### config.mk
export PLATFORM = asap7
export DESIGN_NAME = mem_lsu
export DESIGN_NICKNAME = d
export VERILOG_FILES = /design/src/rtl/mem_lsu_pkg.sv /design/src/rtl/lsu_load_align.sv /design/src/rtl/mem_lsu.sv
export SDC_FILE = /design/constraint.sdc
export NUM_CORES = 1
export LEC_CHECK = 0
export BUFFER_PORTS_ARGS = -buffer_cell BUFx2_ASAP7_75t_R
export CORE_MARGIN = 1.2
export CORE_UTILIZATION = 53
export CORNER = TC
export CTS_CLUSTER_SIZE = 30
export DETAILED_ROUTE_END_ITERATION = 6
export PLACE_DENSITY = 0.78
export RECOVER_POWER = 100
export SETUP_SLACK_MARGIN = 20.0
export SKIP_CTS_REPAIR_TIMING = 1
export SLEW_MARGIN = 20
export SYNTH_ARGS = -nofsm -noshare
export SYNTH_HDL_FRONTEND = slang
export SYNTH_SLANG_ARGS = --single-unit
### constraint.sdc
# times in ps, capacitances in fF
create_clock -name clk -period 560 [get_ports clk]
set_input_delay 28 -clock clk [delete_from_list [all_inputs] [get_ports clk]]
set_output_delay 28 -clock clk [all_outputs]
set_load 5 [all_outputs]
### src/rtl/mem_lsu_pkg.sv
// mem_lsu_pkg: size and state encodings plus request-formatting helpers for the load/store unit
package mem_lsu_pkg;
  localparam logic [1:0] SZ_BYTE = 2'd0;
  localparam logic [1:0] SZ_HALF = 2'd1;
  localparam logic [1:0] SZ_WORD = 2'd2;
  localparam logic [1:0] ST_IDLE = 2'd0;
  localparam logic [1:0] ST_ADDR = 2'd1;
  localparam logic [1:0] ST_DATA = 2'd2;
  localparam logic [1:0] ST_DONE = 2'd3;
  // size 3 falls through to word
  function automatic logic [3:0] lsu_be(input logic [1:0] size, input logic [1:0] a);
    return size == SZ_BYTE ? 4'b0001 << a : size == SZ_HALF ? 4'b0011 << {a[1], 1'b0} : 4'hF;
  endfunction
  function automatic logic [31:0] lsu_wdata(input logic [1:0] size, input logic [31:0] w);
    return size == SZ_BYTE ? {4{w[7:0]}} : size == SZ_HALF ? {2{w[15:0]}} : w;
  endfunction
endpackage

### src/rtl/lsu_load_align.sv
// lsu_load_align: selects the load lane from a bus word and zero/sign-extends it
module lsu_load_align
  import mem_lsu_pkg::*;
(
  input  logic [31:0] rdata,
  input  logic [1:0]  a,
  input  logic [1:0]  size,
  input  logic        sign,
  output logic [31:0] res
);
  logic [7:0]  b;
  logic [15:0] h;
  // lane pick, then extension by access size
  always_comb begin
    b = rdata[8*a +: 8];
    h = a[1] ? rdata[31:16] : rdata[15:0];
    res = size == SZ_BYTE ? {{24{sign & b[7]}}, b} : size == SZ_HALF ? {{16{sign & h[15]}}, h} : rdata;
  end
endmodule

### src/rtl/mem_lsu.sv
// mem_lsu: MEM-stage load/store unit driving the data bus and MEM/WB load data; LSU_ALIGN_EXC_EN adds exc_ale_o
module mem_lsu
  import mem_lsu_pkg::*;
#(
  parameter int ADDR_W = 32,
  parameter int DATA_W = 32
) (
  input  logic              clk,
  input  logic              rst,
  input  logic              clear,
  input  logic              valid_i,
  input  logic              mem_rd_i,
  input  logic              mem_wr_i,
  input  logic [1:0]        size_i,
  input  logic              sign_ext_i,
  input  logic [ADDR_W-1:0] addr_i,
  input  logic [DATA_W-1:0] wdata_i,
  output logic              d_req_o,
  output logic              d_wr_o,
  output logic [3:0]        d_be_o,
  output logic [ADDR_W-1:0] d_addr_o,
  output logic [DATA_W-1:0] d_wdata_o,
  input  logic              d_addr_ok_i,
  input  logic              d_data_ok_i,
  input  logic [DATA_W-1:0] d_rdata_i,
  output logic              stall_o,
  output logic [DATA_W-1:0] ld_data_o
`ifdef LSU_ALIGN_EXC_EN
  ,
  output logic              exc_ale_o
`endif
);
  logic [1:0]        state, nxt, size_q, a_q;
  logic              sign_q, drop, access, go, cap;
  logic [DATA_W-1:0] ld_fmt;
  assign access = valid_i & (mem_rd_i | mem_wr_i) & ~clear;
`ifdef LSU_ALIGN_EXC_EN
  logic mis;
  assign mis = (size_i == SZ_HALF & addr_i[0]) | (size_i[1] & |addr_i[1:0]);
  assign exc_ale_o = state == ST_IDLE & access & mis;
  assign go = access & ~mis;
`else
  assign go = access;
`endif
  assign d_req_o = state == ST_ADDR;
  // rst gates stall so the whole output set reads zero while reset is held
  assign stall_o = ~rst & ((state == ST_IDLE & go) | state == ST_ADDR | state == ST_DATA);
  // clear in ADDR abandons the request; a flushed DATA access drains then skips DONE
  always_comb begin
    nxt = state == ST_IDLE ? (go ? ST_ADDR : ST_IDLE) :
          state == ST_ADDR ? (clear ? ST_IDLE : d_addr_ok_i ? (d_data_ok_i ? ST_DONE : ST_DATA) : ST_ADDR) :
          state == ST_DATA ? (d_data_ok_i ? ((drop | clear) ? ST_IDLE : ST_DONE) : ST_DATA) : ST_IDLE;
    cap = ~d_wr_o & d_data_ok_i & ~clear & ((state == ST_ADDR & d_addr_ok_i) | (state == ST_DATA & ~drop));
  end
  lsu_load_align u_align (
    .rdata(d_rdata_i),
    .a    (a_q),
    .size (size_q),
    .sign (sign_q),
    .res  (ld_fmt)
  );
  // state, latched request fields, drop flag and formatted load data
  always_ff @(posedge clk or posedge rst) begin
    if (rst) begin
      state     <= ST_IDLE;
      d_wr_o    <= 1'b0;
      d_be_o    <= '0;
      d_addr_o  <= '0;
      d_wdata_o <= '0;
      size_q    <= '0;
      a_q       <= '0;
      sign_q    <= 1'b0;
      drop      <= 1'b0;
      ld_data_o <= '0;
    end else begin
      state <= nxt;
      drop  <= state == ST_DATA & ~d_data_ok_i & (drop | clear);
      if (state == ST_IDLE && go) begin
        d_wr_o    <= mem_wr_i;
        d_be_o    <= lsu_be(size_i, addr_i[1:0]);
        d_addr_o  <= {addr_i[ADDR_W-1:2], 2'b00};
        d_wdata_o <= lsu_wdata(size_i, wdata_i);
        size_q    <= size_i;
        a_q       <= addr_i[1:0];
        sign_q    <= sign_ext_i;
      end
      if (cap) ld_data_o <= ld_fmt;
    end
  end
endmodule

### asap7_excerpts/config.mk
# Some lines of asap7/config.mk
# The design's config.mk overrides what is set with ?=.
export DONT_USE_CELLS          = *x1p*_ASAP7* *xp*_ASAP7*
export DONT_USE_CELLS          += SDF* ICG*
export IO_PLACER_H             ?= M4
export IO_PLACER_V             ?= M5
export MIN_ROUTING_LAYER       ?= M2
export MIN_CLK_ROUTING_LAYER   ?= M4
export MAX_ROUTING_LAYER       ?= M7
### asap7_excerpts/tech.lef
# Some lines of asap7/lef/asap7_tech_1x_201209.lef
LAYER M1
  TYPE ROUTING ;
  DIRECTION VERTICAL ;
  PITCH 0.036 ;
  WIDTH 0.018 ;
END M1
LAYER M2
  TYPE ROUTING ;
  DIRECTION HORIZONTAL ;
  WIDTH 0.018 ;
  PITCH 0.045 0.036 ;
END M2
LAYER M3
  TYPE ROUTING ;
  DIRECTION VERTICAL ;
  PITCH 0.036 ;
  WIDTH 0.018 ;
END M3
LAYER M4
  TYPE ROUTING ;
  DIRECTION HORIZONTAL ;
  PITCH 0.048 ;
  WIDTH 0.024 ;
END M4
LAYER M5
  TYPE ROUTING ;
  DIRECTION VERTICAL ;
  PITCH 0.048 ;
  WIDTH 0.024 ;
END M5
LAYER M6
  TYPE ROUTING ;
  DIRECTION HORIZONTAL ;
  PITCH 0.064 ;
  WIDTH 0.032 ;
END M6
LAYER M7
  TYPE ROUTING ;
  DIRECTION VERTICAL ;
  PITCH 0.064 ;
  WIDTH 0.032 ;
  TYPE ROUTING ;
  DIRECTION VERTICAL ;
END M7
# Some lines of asap7/lef/asap7sc7p5t_28_R_1x_220121a.lef
SITE asap7sc7p5t
  CLASS CORE ;
  SIZE 0.054 BY 0.270 ;
END asap7sc7p5t
### asap7_excerpts/setRC.tcl
# Some lines of asap7/setRC.tcl
# Resistance in kohm and capacitance in fF, per um of wire. Final timing uses extracted values instead.
set_layer_rc -layer M2 -resistance 4.62311E-02 -capacitance 1.84542E-01
set_layer_rc -layer M3 -resistance 3.63251E-02 -capacitance 1.53955E-01
set_layer_rc -layer M4 -resistance 2.03083E-02 -capacitance 1.89434E-01
set_layer_rc -layer M5 -resistance 1.93005E-02 -capacitance 1.71593E-01
set_layer_rc -layer M6 -resistance 1.18619E-02 -capacitance 1.76146E-01
set_layer_rc -layer M7 -resistance 1.25311E-02 -capacitance 1.47030E-01
set_wire_rc -signal -resistance 3.23151E-02 -capacitance 1.73323E-01
set_wire_rc -clock -resistance 5.13971E-02 -capacitance 1.44549E-01
### asap7_excerpts/cells.lib
/* Excerpt of the cell library that the flow read, with its values unchanged. Cells: for some kinds
   of gate, the type with the most instances after synthesis of the first run. Some cells of the
   worst setup path after layout of the first run are included. Some of that path's arcs have their
   delay table, in full. Further tables are examples, with their first few index points only. Units
   and nominal conditions, the same in each file, are given once. Other cells, attributes and tables
   are omitted. */
/* asap7/lib/NLDM/asap7sc7p5t_INVBUF_RVT_TT_nldm_220122.lib.gz */
library (asap7sc7p5t_INVBUF_RVT_TT_nldm_211120) {
  delay_model : table_lookup;
  capacitive_load_unit (1,ff);
  leakage_power_unit : "1pW";
  time_unit : "1ps";
  voltage_unit : "1V";
  input_threshold_pct_fall : 50;
  input_threshold_pct_rise : 50;
  nom_temperature : 25;
  nom_voltage : 0.7;
  output_threshold_pct_fall : 50;
  output_threshold_pct_rise : 50;
  slew_lower_threshold_pct_fall : 10;
  slew_lower_threshold_pct_rise : 10;
  slew_upper_threshold_pct_fall : 90;
  slew_upper_threshold_pct_rise : 90;
  operating_conditions (PVT_0P7V_25C) {
    process : 1;
    temperature : 25;
    voltage : 0.7;
  }
  lu_table_template (delay_template_7x7_x1) {
    variable_1 : input_net_transition;
    variable_2 : total_output_net_capacitance;
  }
  cell (BUFx2_ASAP7_75t_R) {
    area : 0.0729;
    pin (Y) {
      direction : output;
      function : "A";
      timing () {
        related_pin : "A";
        timing_sense : positive_unate;
        timing_type : combinational;
        cell_rise (delay_template_7x7_x1) {
          index_1 ("5, 10, 20, 40, 80, 160, 320");
          index_2 ("1.44, 2.88, 5.76, 11.52, 23.04, 46.08, 92.16");
          values ( \
            "17.1391, 20.4947, 26.5415, 38.1179, 60.9729, 106.576, 197.685", \
            "18.9382, 22.2233, 28.3809, 39.8884, 62.7182, 108.327, 199.436", \
            "22.2077, 25.515, 31.5351, 43.0399, 65.9169, 111.526, 202.637", \
            "27.6291, 31.04, 37.1229, 48.6769, 71.4952, 117.088, 208.215", \
            "34.9755, 38.488, 44.615, 56.2311, 79.1033, 124.755, 215.846", \
            "44.65, 48.4698, 54.6971, 66.3408, 89.2373, 135.164, 226.117", \
            "56.8816, 61.3067, 67.9985, 79.7046, 102.412, 148.057, 239.265" \
          );
        }
      }
    }
    pin (A) {
      direction : input;
      capacitance : 0.534279;
    }
  }
  cell (INVx1_ASAP7_75t_R) {
    area : 0.04374;
    leakage_power () {
      value : 51.1588;
    }
    pin (Y) {
      direction : output;
      function : "!A";
    }
    pin (A) {
      direction : input;
      capacitance : 0.619928;
    }
  }
}
/* asap7/lib/NLDM/asap7sc7p5t_OA_RVT_TT_nldm_211120.lib.gz */
library (asap7sc7p5t_OA_RVT_TT_nldm_211120) {
  cell (OA21x2_ASAP7_75t_R) {
    area : 0.10206;
    leakage_power () {
      value : 177.822;
    }
    pin (Y) {
      direction : output;
      function : "(A1 * B) + (A2 * B)";
    }
    pin (A1) {
      direction : input;
      capacitance : 0.554684;
    }
    pin (A2) {
      direction : input;
      capacitance : 0.584891;
    }
    pin (B) {
      direction : input;
      capacitance : 0.572654;
    }
  }
}
/* asap7/lib/NLDM/asap7sc7p5t_SEQ_RVT_TT_nldm_220123.lib */
library (asap7sc7p5t_SEQ_RVT_TT_nldm_220123) {
  power_lut_template (passive_power_template_7x1) {
    variable_1 : input_transition_time;
  }
  cell (DFFASRHQNx1_ASAP7_75t_R) {
    area : 0.37908;
    leakage_power () {
      value : 288.555;
    }
    pin (QN) {
      direction : output;
      function : "IQN";
    }
    pin (CLK) {
      direction : input;
      capacitance : 0.462899;
      internal_power () {
        when : "(!D * !RESETN * !SETN * !QN)";
        rise_power (passive_power_template_7x1) {
          index_1 ("5, 10");
          values ( \
            "0.267014, 0.264108" \
          );
        }
      }
    }
    pin (D) {
      direction : input;
      capacitance : 0.561679;
    }
    pin (RESETN) {
      direction : input;
      capacitance : 0.73979;
    }
    pin (SETN) {
      direction : input;
      capacitance : 1.07945;
    }
    ff (IQN,IQNN) {
      clear : "!SETN";
      clocked_on : "CLK";
      next_state : "!D";
      preset : "!RESETN";
    }
  }
}
/* asap7/lib/NLDM/asap7sc7p5t_SIMPLE_RVT_TT_nldm_211120.lib.gz */
library (asap7sc7p5t_SIMPLE_RVT_TT_nldm_211120) {
  lu_table_template (delay_template_7x7_x1) {
    variable_1 : input_net_transition;
    variable_2 : total_output_net_capacitance;
  }
  cell (OR3x1_ASAP7_75t_R) {
    area : 0.08748;
    pin (Y) {
      direction : output;
      function : "(A) + (B) + (C)";
      timing () {
        related_pin : "A";
        timing_sense : positive_unate;
        timing_type : combinational;
        cell_rise (delay_template_7x7_x1) {
          index_1 ("5, 10, 20, 40, 80, 160, 320");
          index_2 ("0.72, 1.44, 2.88, 5.76, 11.52, 23.04, 46.08");
          values ( \
            "13.3047, 16.365, 22.1807, 33.5956, 56.3046, 101.675, 192.344", \
            "14.9804, 18.0349, 23.8598, 35.2833, 57.9969, 103.357, 194.047", \
            "17.8554, 20.9173, 26.7486, 38.197, 60.9365, 106.299, 196.993", \
            "21.6362, 24.7738, 30.6284, 42.1631, 64.8974, 110.296, 200.987", \
            "26.5362, 29.7214, 35.622, 47.1563, 70.0669, 115.451, 206.155", \
            "32.7495, 36.1018, 42.0518, 53.5009, 76.3459, 121.852, 212.85", \
            "39.4432, 43.2953, 49.5579, 60.8709, 83.8081, 128.835, 219.782" \
          );
        }
      }
    }
    pin (A) {
      direction : input;
      capacitance : 0.591509;
    }
    pin (B) {
      direction : input;
      capacitance : 0.553062;
    }
    pin (C) {
      direction : input;
      capacitance : 0.553348;
    }
  }
}
# Word-level counts from Yosys, hierarchy flattened
# Cells that the tools add are included.
# op_classes
n_eq_ne,4
n_mux,16
n_shift,3
bitwise_logic,23
reduce_logical,4
# op_table
op,n
$mux 32,4
$shiftx 32x6->8,1
$mux 16,1
$mux 2,7
$and 1x1->1,13
$mux 4,2
$eq 2x1->1 const B,3
$logic_not 2->1,3
$not 1->1,5
$or 1x1->1,5
$shl 1x2->4 const A,1
$shl 2x2->4 const A,1
$eq 2x2->1 const B,1
$mux 1,2
$logic_and 1x1->1,1
# word_totals
word_cells,60
output_inout_bits,103
in_bits,107
register_bits,107

# Longest topological paths before layout
# Gate-level depths: netlist of the first run.
# depth
word_depth,7
ltp_mapped,7
depth_no_buf,5

# Modules after synthesis
# A second synthesis of the first run with hierarchy kept.
# hier_totals
cells_unflattened,664
area_unflattened_um2,94.624
# modules_own_cells
module,cells_per_inst,instances,seq_area_each_um2,area_each_um2
mem_lsu,552,1,40.562,81.794
lsu_load_align,112,1,0.000,12.830

# Least setup slack after synthesis of the first run
# OpenSTA, ideal clock, no wires.
# synth_path
path_type,input-to-output
startpoint,in rst
endpoint,out stall_o
required_time_ps,532.0
arrival_time_ps,424.3
stages,2
setup_slack_ps,107.7
path_buffers,0
path_cell_list,INVx1 -> AND2x2
# synth_between
elab_chain_len,2
# synth_lines
item,line_no,source
start: declaration,mem_lsu.sv:9,"input logic rst,"
$not 1->1,mem_lsu.sv:47,assign stall_o = ~rst & ((state == ST_IDLE & go) | state == ST_ADDR | state == ST_DATA);
$and 1x1->1,mem_lsu.sv:47,
end: declaration,mem_lsu.sv:26,"output logic stall_o,"
# Every way passes these cells.

# Final worst setup path of the first run
# layout_path
startpoint,reg state[0]
endpoint,out stall_o
# layout_between
elab_chain_len,5
word_cells_on_any_way,7
classes_between,eq/ne: 2; bitwise: 4; reduce/logical: 1
# layout_lines
item,line_no,source
start: declaration,mem_lsu.sv:33,"logic [1:0] state, nxt, size_q, a_q;"
start signal: assignment,mem_lsu.sv:76,state <= nxt;
$logic_not 2->1,mem_lsu.sv:47,
$and 1x1->1,mem_lsu.sv:47,
$or 1x1->1,mem_lsu.sv:47,
$or 1x1->1 (*),mem_lsu.sv:47,
$and 1x1->1 (*),mem_lsu.sv:47,
# Every way passes the cells marked *; elsewhere a longest branch is shown, timed or not.

# Cells and area after synthesis of the first run, for the excerpt's cell types
# synth_cell_usage
lib_cell,n,total_area_um2
INVx1,133,5.817
DFFASRHQNx1,107,40.562
OA21x2,69,7.042
OR3x1,38,3.324
BUFx2,35,2.552
types not in the excerpt (20),273,27.075
all cells,655,86.372

# Cell delays on the worst setup path of the routed design of the first run
# Loads are pin plus wire capacitance. Wire resistance can move a delay away from a plain table lookup.
# layout_launch
path_type,reg-to-output
launch_clk_at_ps,67.5
# layout_path_arcs
lib_cell,arc,edge_in_out,input_wire_delay_ps,in_slew_ps,output_load_fF,arc_delay_ps
DFFASRHQNx1,CLK->QN,rise->rise,0.0,31.1,2.73,72.1
AND4x1,B->Y,rise->rise,0.3,38.4,1.99,42.0
OA21x2,B->Y,rise->rise,0.1,26.2,41.51,100.2
OR3x1,A->Y,rise->rise,0.8,204.4,0.60,34.0
AND2x2,B->Y,rise->rise,0.0,12.9,0.71,20.1
BUFx2,A->Y,rise->rise,0.1,18.5,5.51,30.0
# layout_capture
arrival_time_ps,368.2
required_time_ps,532.0
setup_slack_ps,163.8

==> results of run 1 <==
## critical path: cells and delay by family, from the launching register on
family	cells	cell delay, ps
AOI/OAI and AO/OA	1	100
and+or+nand+nor	3	96
DFF	1	72
buffers and inverters	1	30
## worst max path at each step
| stage | startpoint | slack, ps | depth (start not counted) | end |
|---|---|---|---|---|
| finish | state[0]$_DFF_PP0_ | 164 | 5 | stall_o |
| floorplan | rst | 108 | 2 | stall_o |
| CTS | state[0]$_DFF_PP0_ | 159 | 5 | stall_o |
| detailed placement | state[0]$_DFF_PP0_ | 216 | 4 | d_addr_o[29]$_DFFE_PP0P_ |
| global route | state[1]$_DFF_PP0_ | 147 | 5 | stall_o |
| global placement | clear | 222 | 6 | d_addr_o[29]$_DFFE_PP0P_ |
## state kept, by name, indices dropped and copies added, names as in the netlist
name	count
state	2
d_wr_o	1
sign_q	1
drop	1
a_q	2
ld_data_o	32
d_wdata_o	32
size_q	2
d_addr_o	30
d_be_o	4
## logic make-up after synthesis
family,Yosys count
AOI/OAI and AO/OA,175
buffers and inverters,175
DFF,107
other,2
and+or+nand+nor,196
## power by group
part / switching, uW / internal, uW / total (uW)
clock: 80.2 / 56.4 / 137
sequential: 40.8 / 327 / 368
combinational: 307 / 213 / 520
total: 428 / 597 / 1030
## final cells by class
class	count	area (um2)
tap	92	2.68
sequential	107	40.6
multi-input combinational	371	36.5
tie	109	4.77
fill	819	43.8
clock buffer	12	1.53
timing repair buffer	287	21.1
inverter	134	5.88
clock inverter	4	0.802
## Yosys cell counts (all sizes together)
master / n
INV: 134
DFFASRHQN: 107
OR2: 42
AND3: 22
AOI21: 25
NOR2: 1
OA211: 32
AO32: 9
OA21: 69
OA22: 8
OAI21: 2
NAND2: 58
BUF: 41
AOI22: 7
AO21: 22
AO22: 1
AND4: 11
OR3: 38
TIELO: 1
AND2: 24
TIEHI: 1
## per-layer routing
metal  GRT usage  routed length (um)  vias up
M7             0                   0        -
M6             0                   0        0
M5        0.0523                 133        0
M4        0.0500                 302      139
M3         0.210                1040      615
M2         0.233                 696     3901
M1             -                   -     2733
## through the flow
step	hold WS, ps	std cells
final	4.49	1116
after global routing	0.693	1116
after CTS	-17.4	1040
after detailed placement	57.8	1024
after global placement	57.9	1024
after floorplan	38.9	762
## layout by cell type (no fill, tap or decap)
| cell type | netlist | routed |
|---|---|---|
| BUFx6f | 1 | 2 |
| AO32x1 | 9 | 9 |
| BUFx4 | 0 | 9 |
| AND3x1 | 22 | 22 |
| TIELOx1 | 1 | 2 |
| INVx4 | 0 | 1 |
| INVx3 | 0 | 1 |
| NAND2x1 | 58 | 58 |
| AO21x1 | 22 | 22 |
| BUFx3 | 4 | 1 |
| INVx2 | 1 | 1 |
| OAI21x1 | 2 | 2 |
| AND4x1 | 11 | 11 |
| OR3x1 | 38 | 38 |
| AND2x2 | 24 | 24 |
| CKINVDCx5p33 | 0 | 1 |
| DFFASRHQNx1 | 107 | 107 |
| INVx1 | 133 | 133 |
| AOI22x1 | 7 | 7 |
| OA21x2 | 69 | 69 |
| OA211x2 | 32 | 32 |
| AOI21x1 | 25 | 25 |
| OR2x2 | 42 | 42 |
| NOR2x1 | 1 | 1 |
| OA22x2 | 8 | 8 |
| TIEHIx1 | 1 | 107 |
| AO22x2 | 1 | 1 |
| CKINVDCx8 | 0 | 1 |
| BUFx10 | 0 | 3 |
| BUFx2 | 35 | 284 |
==> summary.txt, run 1 <==
hold_sp: d_rdata_i[16]
worst hold path depth: 3
adder-cell share of the synthesized area: 0
# IOs: 210
CTS tree: built
GRT Total Usage: 0.110
min-delay worst type: primary input to flip-flop
Compound-Gate Fraction of Synth Area: 0.223
XOR/XNOR Fraction of Synth Area: 0
Tmin final: 396 ps
wire per inst: 1.95 um
slowest CP cell: OA21x2
status: complete, but fails checks
vias: 7388
Yosys cell types: 25
CP Launch Type: flip-flop
Die Width: 15.2 um
DRC viols: 0
worst-path cell chain: AND4x1, OA21x2, OR3x1, AND2x2, BUFx2
clk slew on worst S/H paths: 32 ps
first-pass GRT wire length: 3.26 mm
Core Util, Final: 0.722
Worst VDD drop: 2250 uV
DRT Wirelength: 2.17 mm
initial DRC count: 206
cell count after synthesis: 655
Cell Area, Placed: 106 um2
fmax: 2520 MHz
Initial Util: 0.548
mapped cell area: 86.4 um2
CP max stage delay: 100 ps
top-area cell type share of the netlist area: 0.470
Clock Tree Buf Depth: 2
Seq/Total Area, Yosys: 0.470
Pwr Density: 9010 mW/mm2
Final WS setup: 164 ps
post-route setup TNS: 0 ps
vias in the first global route: 6521
clock latency on the worst-skew pair: 68 ps
total power: 1030 uW
Hold Path Sink: ld_data_o[16]$_DFFE_PP0P_
share of cells above drive strength 1: 0.469
syn_area_per_cell: 0.132 um2
worst rel slew slack: -0.409
WP data arrival: 368 ps
Detail Placement HPWL: 1.58 mm
area leader, netlist: DFFASRHQNx1
GRT overflow: 0
WS Path Type: flip-flop to output port
Area contributors post-synth: DFFASRHQNx1 (47%), OA21x2 (8.2%), INVx1 (6.7%)
Worst EP required: 532 ps
antenna viol nets, final: 0
Root Driver: BUFx4
R2R Path Start: state[0]$_DFF_PP0_
RSZ-0062 raised after global routing: false
Simple-Gate Fraction of Synth Area: 0.200
largest family of logic cells by synthesized area: compound AO/OA/AOI/OAI gates
clock sink total: 107
placement row count: 46
diodes inserted: 0
Final Hold Fails: 0
max-slew violations: 54
largest net degree at the start of global routing: 57
Least-Margin Pin Slew: 451 ps
Chip Height: 15.2 um
Crit Path Max Fanout: 56
Detailed Routing Iterations Pass 1: 4
FF-to-FF setup slack: 189 ps
#FFs+latches synth: 107
Setup WS pre-CTS: 216 ps
core area: 158 um2
die area: 230 um2
R2R cell count: 4
fin crit share: 0.707
final setup fails: 0
clock buffer count from CTS: 9
worst clock skew: 4.62 ps
design area: 114 um2
H-tree levels: 3
vias per cell: 6.62
Area growth, synth to finish: 31.8%
RR Endpoint: d_addr_o[30]$_DFFE_PP0P_
RePlAce Congestion: 0.612
Leakage Power: 0.0826 uW
Port Buffers: 207
CP endpoint kind: output port
failing checks: max-capacitance violations, max-slew violations
synth warn: 1
Max-Cap Viols: 1
Final #Nets: 1126
No activity file was read; power rests on OpenSTA's default activity.
==> run 2: changes to the inputs <==
- clock period: 560 -> 380 ps (I/O delays scaled with it)
==> summary.txt, run 2 (synthesized netlist as in run 1, its figures left out) <==
commonest non-fill, non-tap cell in the layout: BUFx2
Tmin final: 352 ps
share of cells above drive strength 1: 0.500
GRT Total Usage: 0.110
CTS tree: built
core area: 158 um2
Worst EP required: 430 ps
wire per inst: 1.94 um
M4 Routed Length: 292 um
fin crit share: 0.927
Worst path top cell family by delay: buffers and inverters
diodes inserted: 0
Worst VDD drop: 3370 uV
fmax: 2840 MHz
hold slack: 1.92 ps
Initial Util: 0.548
vias in the first global route: 6465
Clock Tree Buf Depth: 2
placement row count: 46
largest net degree at the start of global routing: 108
Reg area: 40.6 um2
CP max stage delay: 103 ps
Root Driver: BUFx4
most frequent cells in the layout: BUFx2 (350), INVx1 (134), DFFASRHQNx1 (107), TIEHIx1 (107), OA21x2 (69)
max-slew violations: 108
fill cell count: 769
CP Buf/Inv Count: 1
vias: 7687
top flop regs: d_wdata_o x32, ld_data_o x32, d_addr_o x30
WP data arrival: 402 ps
Die Width: 15.2 um
hold_sp: wdata_i[1]
antenna viol nets, final: 0
clock sink total: 107
initial DRC count: 244
worst hold path depth: 5
Crit Path Max Fanout: 51
Least-Margin Pin Slew: 460 ps
Final #Nets: 1194
H-tree levels: 3
DRC viols: 0
Hold Path Sink: d_wdata_o[1]$_DFFE_PP0P_
clock latency on the worst-skew pair: 67 ps
Cell Count Post-Placement: 1032
min-delay worst type: primary input to flip-flop
vias per cell: 6.49
GRT overflow: 0
R2R cell count: 5
RSZ-0062 raised after global routing: false
Multi-input gate area: 36.5 um2
failing checks: max-capacitance violations, max-slew violations
FF-to-FF setup slack: 28 ps
Leakage Power: 0.0873 uW
post-route setup TNS: 0 ps
RePlAce Congestion: 0.612
M3 wire length: 1.14 mm
Detail Placement HPWL: 1.63 mm
slowest CP cell: BUFx2
Detailed Routing Iterations Pass 1: 4
clock buffer count from CTS: 9
Final Hold Fails: 0
worst clock skew: 4.32 ps
CP Launch Type: flip-flop
DRT Wirelength: 2.30 mm
worst-path cell chain: AND4x1, OAI21x1, BUFx2, OR2x2, OA21x2
# IOs: 210
Chip Height: 15.2 um
final cell count without fillers: 1184
R2R Path Start: state[0]$_DFF_PP0_
CP endpoint kind: flip-flop
Port Buffers: 207
worst rel slew slack: -0.437
WS Path Type: flip-flop to flip-flop
clk slew on worst S/H paths: 33 ps
status: complete, but fails checks
final setup fails: 0
Max-Cap Viols: 1
Area growth, synth to finish: 37.0%
Pwr Density: 12700 mW/mm2
RR Endpoint: a_q[0]$_DFFE_PP0P_
first-pass GRT wire length: 3.26 mm
die area: 230 um2
WL M2: 743 um
==> run 2: cell types whose count changed in the layout (fill, tap and decap cells not counted), moves of 2 or more <==
cell    before  now
INVx4        1    3
BUFx3        1    6
BUFx10       3    1
BUFx6f       2    0
BUFx2      284  350
==> run 2: worst max-delay path by stage <==
stage                          start                        end  cells past startpoint
2_1_floorplan  size_q[1]$_DFFE_PP0P_  ld_data_o[16]$_DFFE_PP0P_                      7
3_3_place_gp      state[0]$_DFF_PP0_  d_wdata_o[24]$_DFFE_PP0P_                      5
3_5_place_dp      state[0]$_DFF_PP0_  d_wdata_o[25]$_DFFE_PP0P_                      5
4_1_cts           state[0]$_DFF_PP0_                    stall_o                      5
5_1_grt           state[0]$_DFF_PP0_         a_q[0]$_DFFE_PP0P_                      5
6_report          state[0]$_DFF_PP0_         a_q[0]$_DFFE_PP0P_                      5
==> run 2: where the power goes <==
group	internal, uW	switching [uW]	leakage [uW]
sequential	483	57.5	0.0196
clock	71.1	112	0.00214
combinational	320	461	0.0656
==> run 2: through the flow <==
stage	instance area (um2)	utilization	worst slack [ps]	power [uW]
after floorplan	91.1	-	121	1110
after global placement	107	0.677	91.7	1300
after detailed placement	107	0.677	84.8	1310
after CTS	109	0.689	30.7	1480
after global routing	118	0.751	20.5	1550
final	118	0.751	27.7	1500
==> run 2: final cells by class <==
| cell class | instances | area share |
|---|---|---|
| sequential | 107 | 0.343 |
| clock inverter | 4 | 0.00493 |
| tap | 92 | 0.0227 |
| inverter | 134 | 0.0495 |
| timing repair buffer | 355 | 0.219 |
| tie | 109 | 0.0403 |
| multi-input combinational | 371 | 0.309 |
| clock buffer | 12 | 0.0116 |
==> run 2: worst min-delay path, cell delays in order <==
cell and delay [ps]:
BUFx2 15, BUFx2 18, INVx1 13, NAND2x1 10, OA21x2 16
==> run 2: routing by layer <==
layer / vias to the layer above / GRT usage / part of all wire
M7: - / 0 / 0
M6: 0 / 0 / 0
M5: 0 / 0.0433 / 0.052
M4: 135 / 0.0397 / 0.13
M3: 649 / 0.217 / 0.50
M2: 4034 / 0.243 / 0.32
M1: 2869 / - / -
==> run 3: changes to the inputs <==
- CORE_ASPECT_RATIO: not set -> 0.9
==> summary.txt, run 3 (synthesized netlist as in run 1, its figures left out) <==
combinational share of power: 0.522
CP max stage delay: 69 ps
CP Launch Type: flip-flop
die area: 230 um2
Detail Placement HPWL: 1.57 mm
share of cells above drive strength 1: 0.505
wire per inst: 1.88 um
fmax: 2900 MHz
Initial Util: 0.543
Core Util, Final: 0.747
Pwr Density: 12600 mW/mm2
GRT Total Usage: 0.108
Cell Count Post-Placement: 1031
total power: 1500 uW
Area growth, synth to finish: 37.6%
Clk pwr share: 0.118
slowest CP cell: BUFx2
Clock Tree Buf Depth: 2
vias: 7664
CP endpoint kind: flip-flop
M3 wire length: 1.05 mm
sw power: 631 uW
WP data arrival: 409 ps
max layer used: M5
top flop regs: d_wdata_o x32, ld_data_o x32, d_addr_o x30
H-tree levels: 3
Leakage Power: 0.0879 uW
vias in the first global route: 6419
worst-path cell chain: BUFx2, AND2x2, AO21x1, AO22x1, OA211x2, OR3x1
# IOs: 210
WL M2: 727 um
M4 Routed Length: 342 um
clock sink total: 107
most frequent cells in the layout: BUFx2 (360), INVx1 (134), DFFASRHQNx1 (107), TIEHIx1 (107), OA21x2 (69)
Max-Cap Viols: 1
vias per cell: 6.44
RePlAce Congestion: 0.583
diodes inserted: 0
final cell count without fillers: 1190
commonest non-fill, non-tap cell in the layout: BUFx2
final setup fails: 0
Switching Share: 0.420
worst rel slew slack: -0.653
core area: 159 um2
largest net degree at the start of global routing: 108
Die Width: 15.9 um
Seq pwr share: 0.359
initial DRC count: 211
antenna viol nets, final: 0
Port Buffers: 207
RSZ-0062 raised after global routing: false
clock buffer count from CTS: 9
first-pass GRT wire length: 3.20 mm
Worst VDD drop: 3810 uV
Root Driver: BUFx4
max-slew violations: 108
Final Hold Fails: 0
internal power: 870 uW
Least-Margin Pin Slew: 529 ps
CTS tree: built
worst clock skew: 5.35 ps
WS Path Type: flip-flop to flip-flop
fill cell count: 846
Detailed Routing Iterations Pass 1: 4
Multi-input gate area: 36.5 um2
placement row count: 44
Reg area: 40.6 um2
GRT overflow: 0
DRT Wirelength: 2.24 mm
Worst EP required: 444 ps
post-route setup TNS: 0 ps
Chip Height: 14.5 um
DRC viols: 0
clk slew on worst S/H paths: 32 ps
Tmin final: 345 ps
status: complete, but fails checks
fin crit share: 0.907
Crit Path Max Fanout: 39
failing checks: max-capacitance violations, max-slew violations
min-delay worst type: primary input to flip-flop
Final #Nets: 1204
clock latency on the worst-skew pair: 68 ps
run 3: cell count changes in the layout (fill, tap and decap cells not counted), sizes merged:
| cell | before | now |
|---|---|---|
| BUF | 367 | 377 |
run 3: power groups by stage:
| stage | Combinational [uW] | Sequential (uW) | Clock, uW |
|---|---|---|---|
| 2_1_floorplan | 565 | 542 | 0 |
| 3_3_place_gp | 755 | 547 | 0 |
| 3_5_place_dp | 759 | 549 | 0 |
| 4_1_cts | 761 | 539 | 179 |
| 5_1_grt | 816 | 546 | 188 |
| 6_report | 785 | 540 | 177 |
run 3: cell type report:
cell class | instances | share of cell area
flip-flops and latches | 107 | 0.341
repair buffers | 365 | 0.225
well taps | 88 | 0.0216
multi-input cells | 371 | 0.307
inverters | 134 | 0.0493
clock inverters | 4 | 0.00527
tie cells | 109 | 0.0401
clock buffers | 12 | 0.0104
run 3: worst max-delay path: cells and delay by family, from the launching register on:
kind,cells,cell delay [ps]
AND/OR/NAND/NOR,2,86
AO/OA/AOI/OAI,3,114
buffers and inverters,1,69
flip-flops,1,66
run 3: worst paths after layout:
kind | startpoint | end | slack [ps] | depth (start not counted)
worst max register to register | a_q[1]$_DFFE_PP0P_ | ld_data_o[21]$_DFFE_PP0P_ | 35 | 6
min in group asynchronous | rst | d_addr_o[3]$_DFFE_PP0P_ | 78 | 4
worst min register to register | d_wdata_o[26]$_DFFE_PP0P_ | d_wdata_o[26]$_DFFE_PP0P_ | 56 | 1
worst min-delay path | d_rdata_i[0] | ld_data_o[0]$_DFFE_PP0P_ | 3 | 4
worst max-delay path | a_q[1]$_DFFE_PP0P_ | ld_data_o[21]$_DFFE_PP0P_ | 35 | 6
max in group asynchronous | rst | d_wdata_o[16]$_DFFE_PP0P_ | 171 | 4
run 3: layer usage:
layer,track usage,vias up
M1,-,2889
M4,0.0516,132
M6,0,0
M3,0.196,655
M7,0,-
M5,0.0457,0
M2,0.245,3988
run 3: per-stage QoR:
step / hold slack (ps) / worst slack (ps) / area, um2
after CTS: -25.8 / 42.7 / 109
after global placement: 52.7 / 93.3 / 107
final: 2.69 / 35.3 / 119
after global routing: -0.00872 / 26.7 / 119
after floorplan: 29.9 / 121 / 91.1
after detailed placement: 53.0 / 86.3 / 107
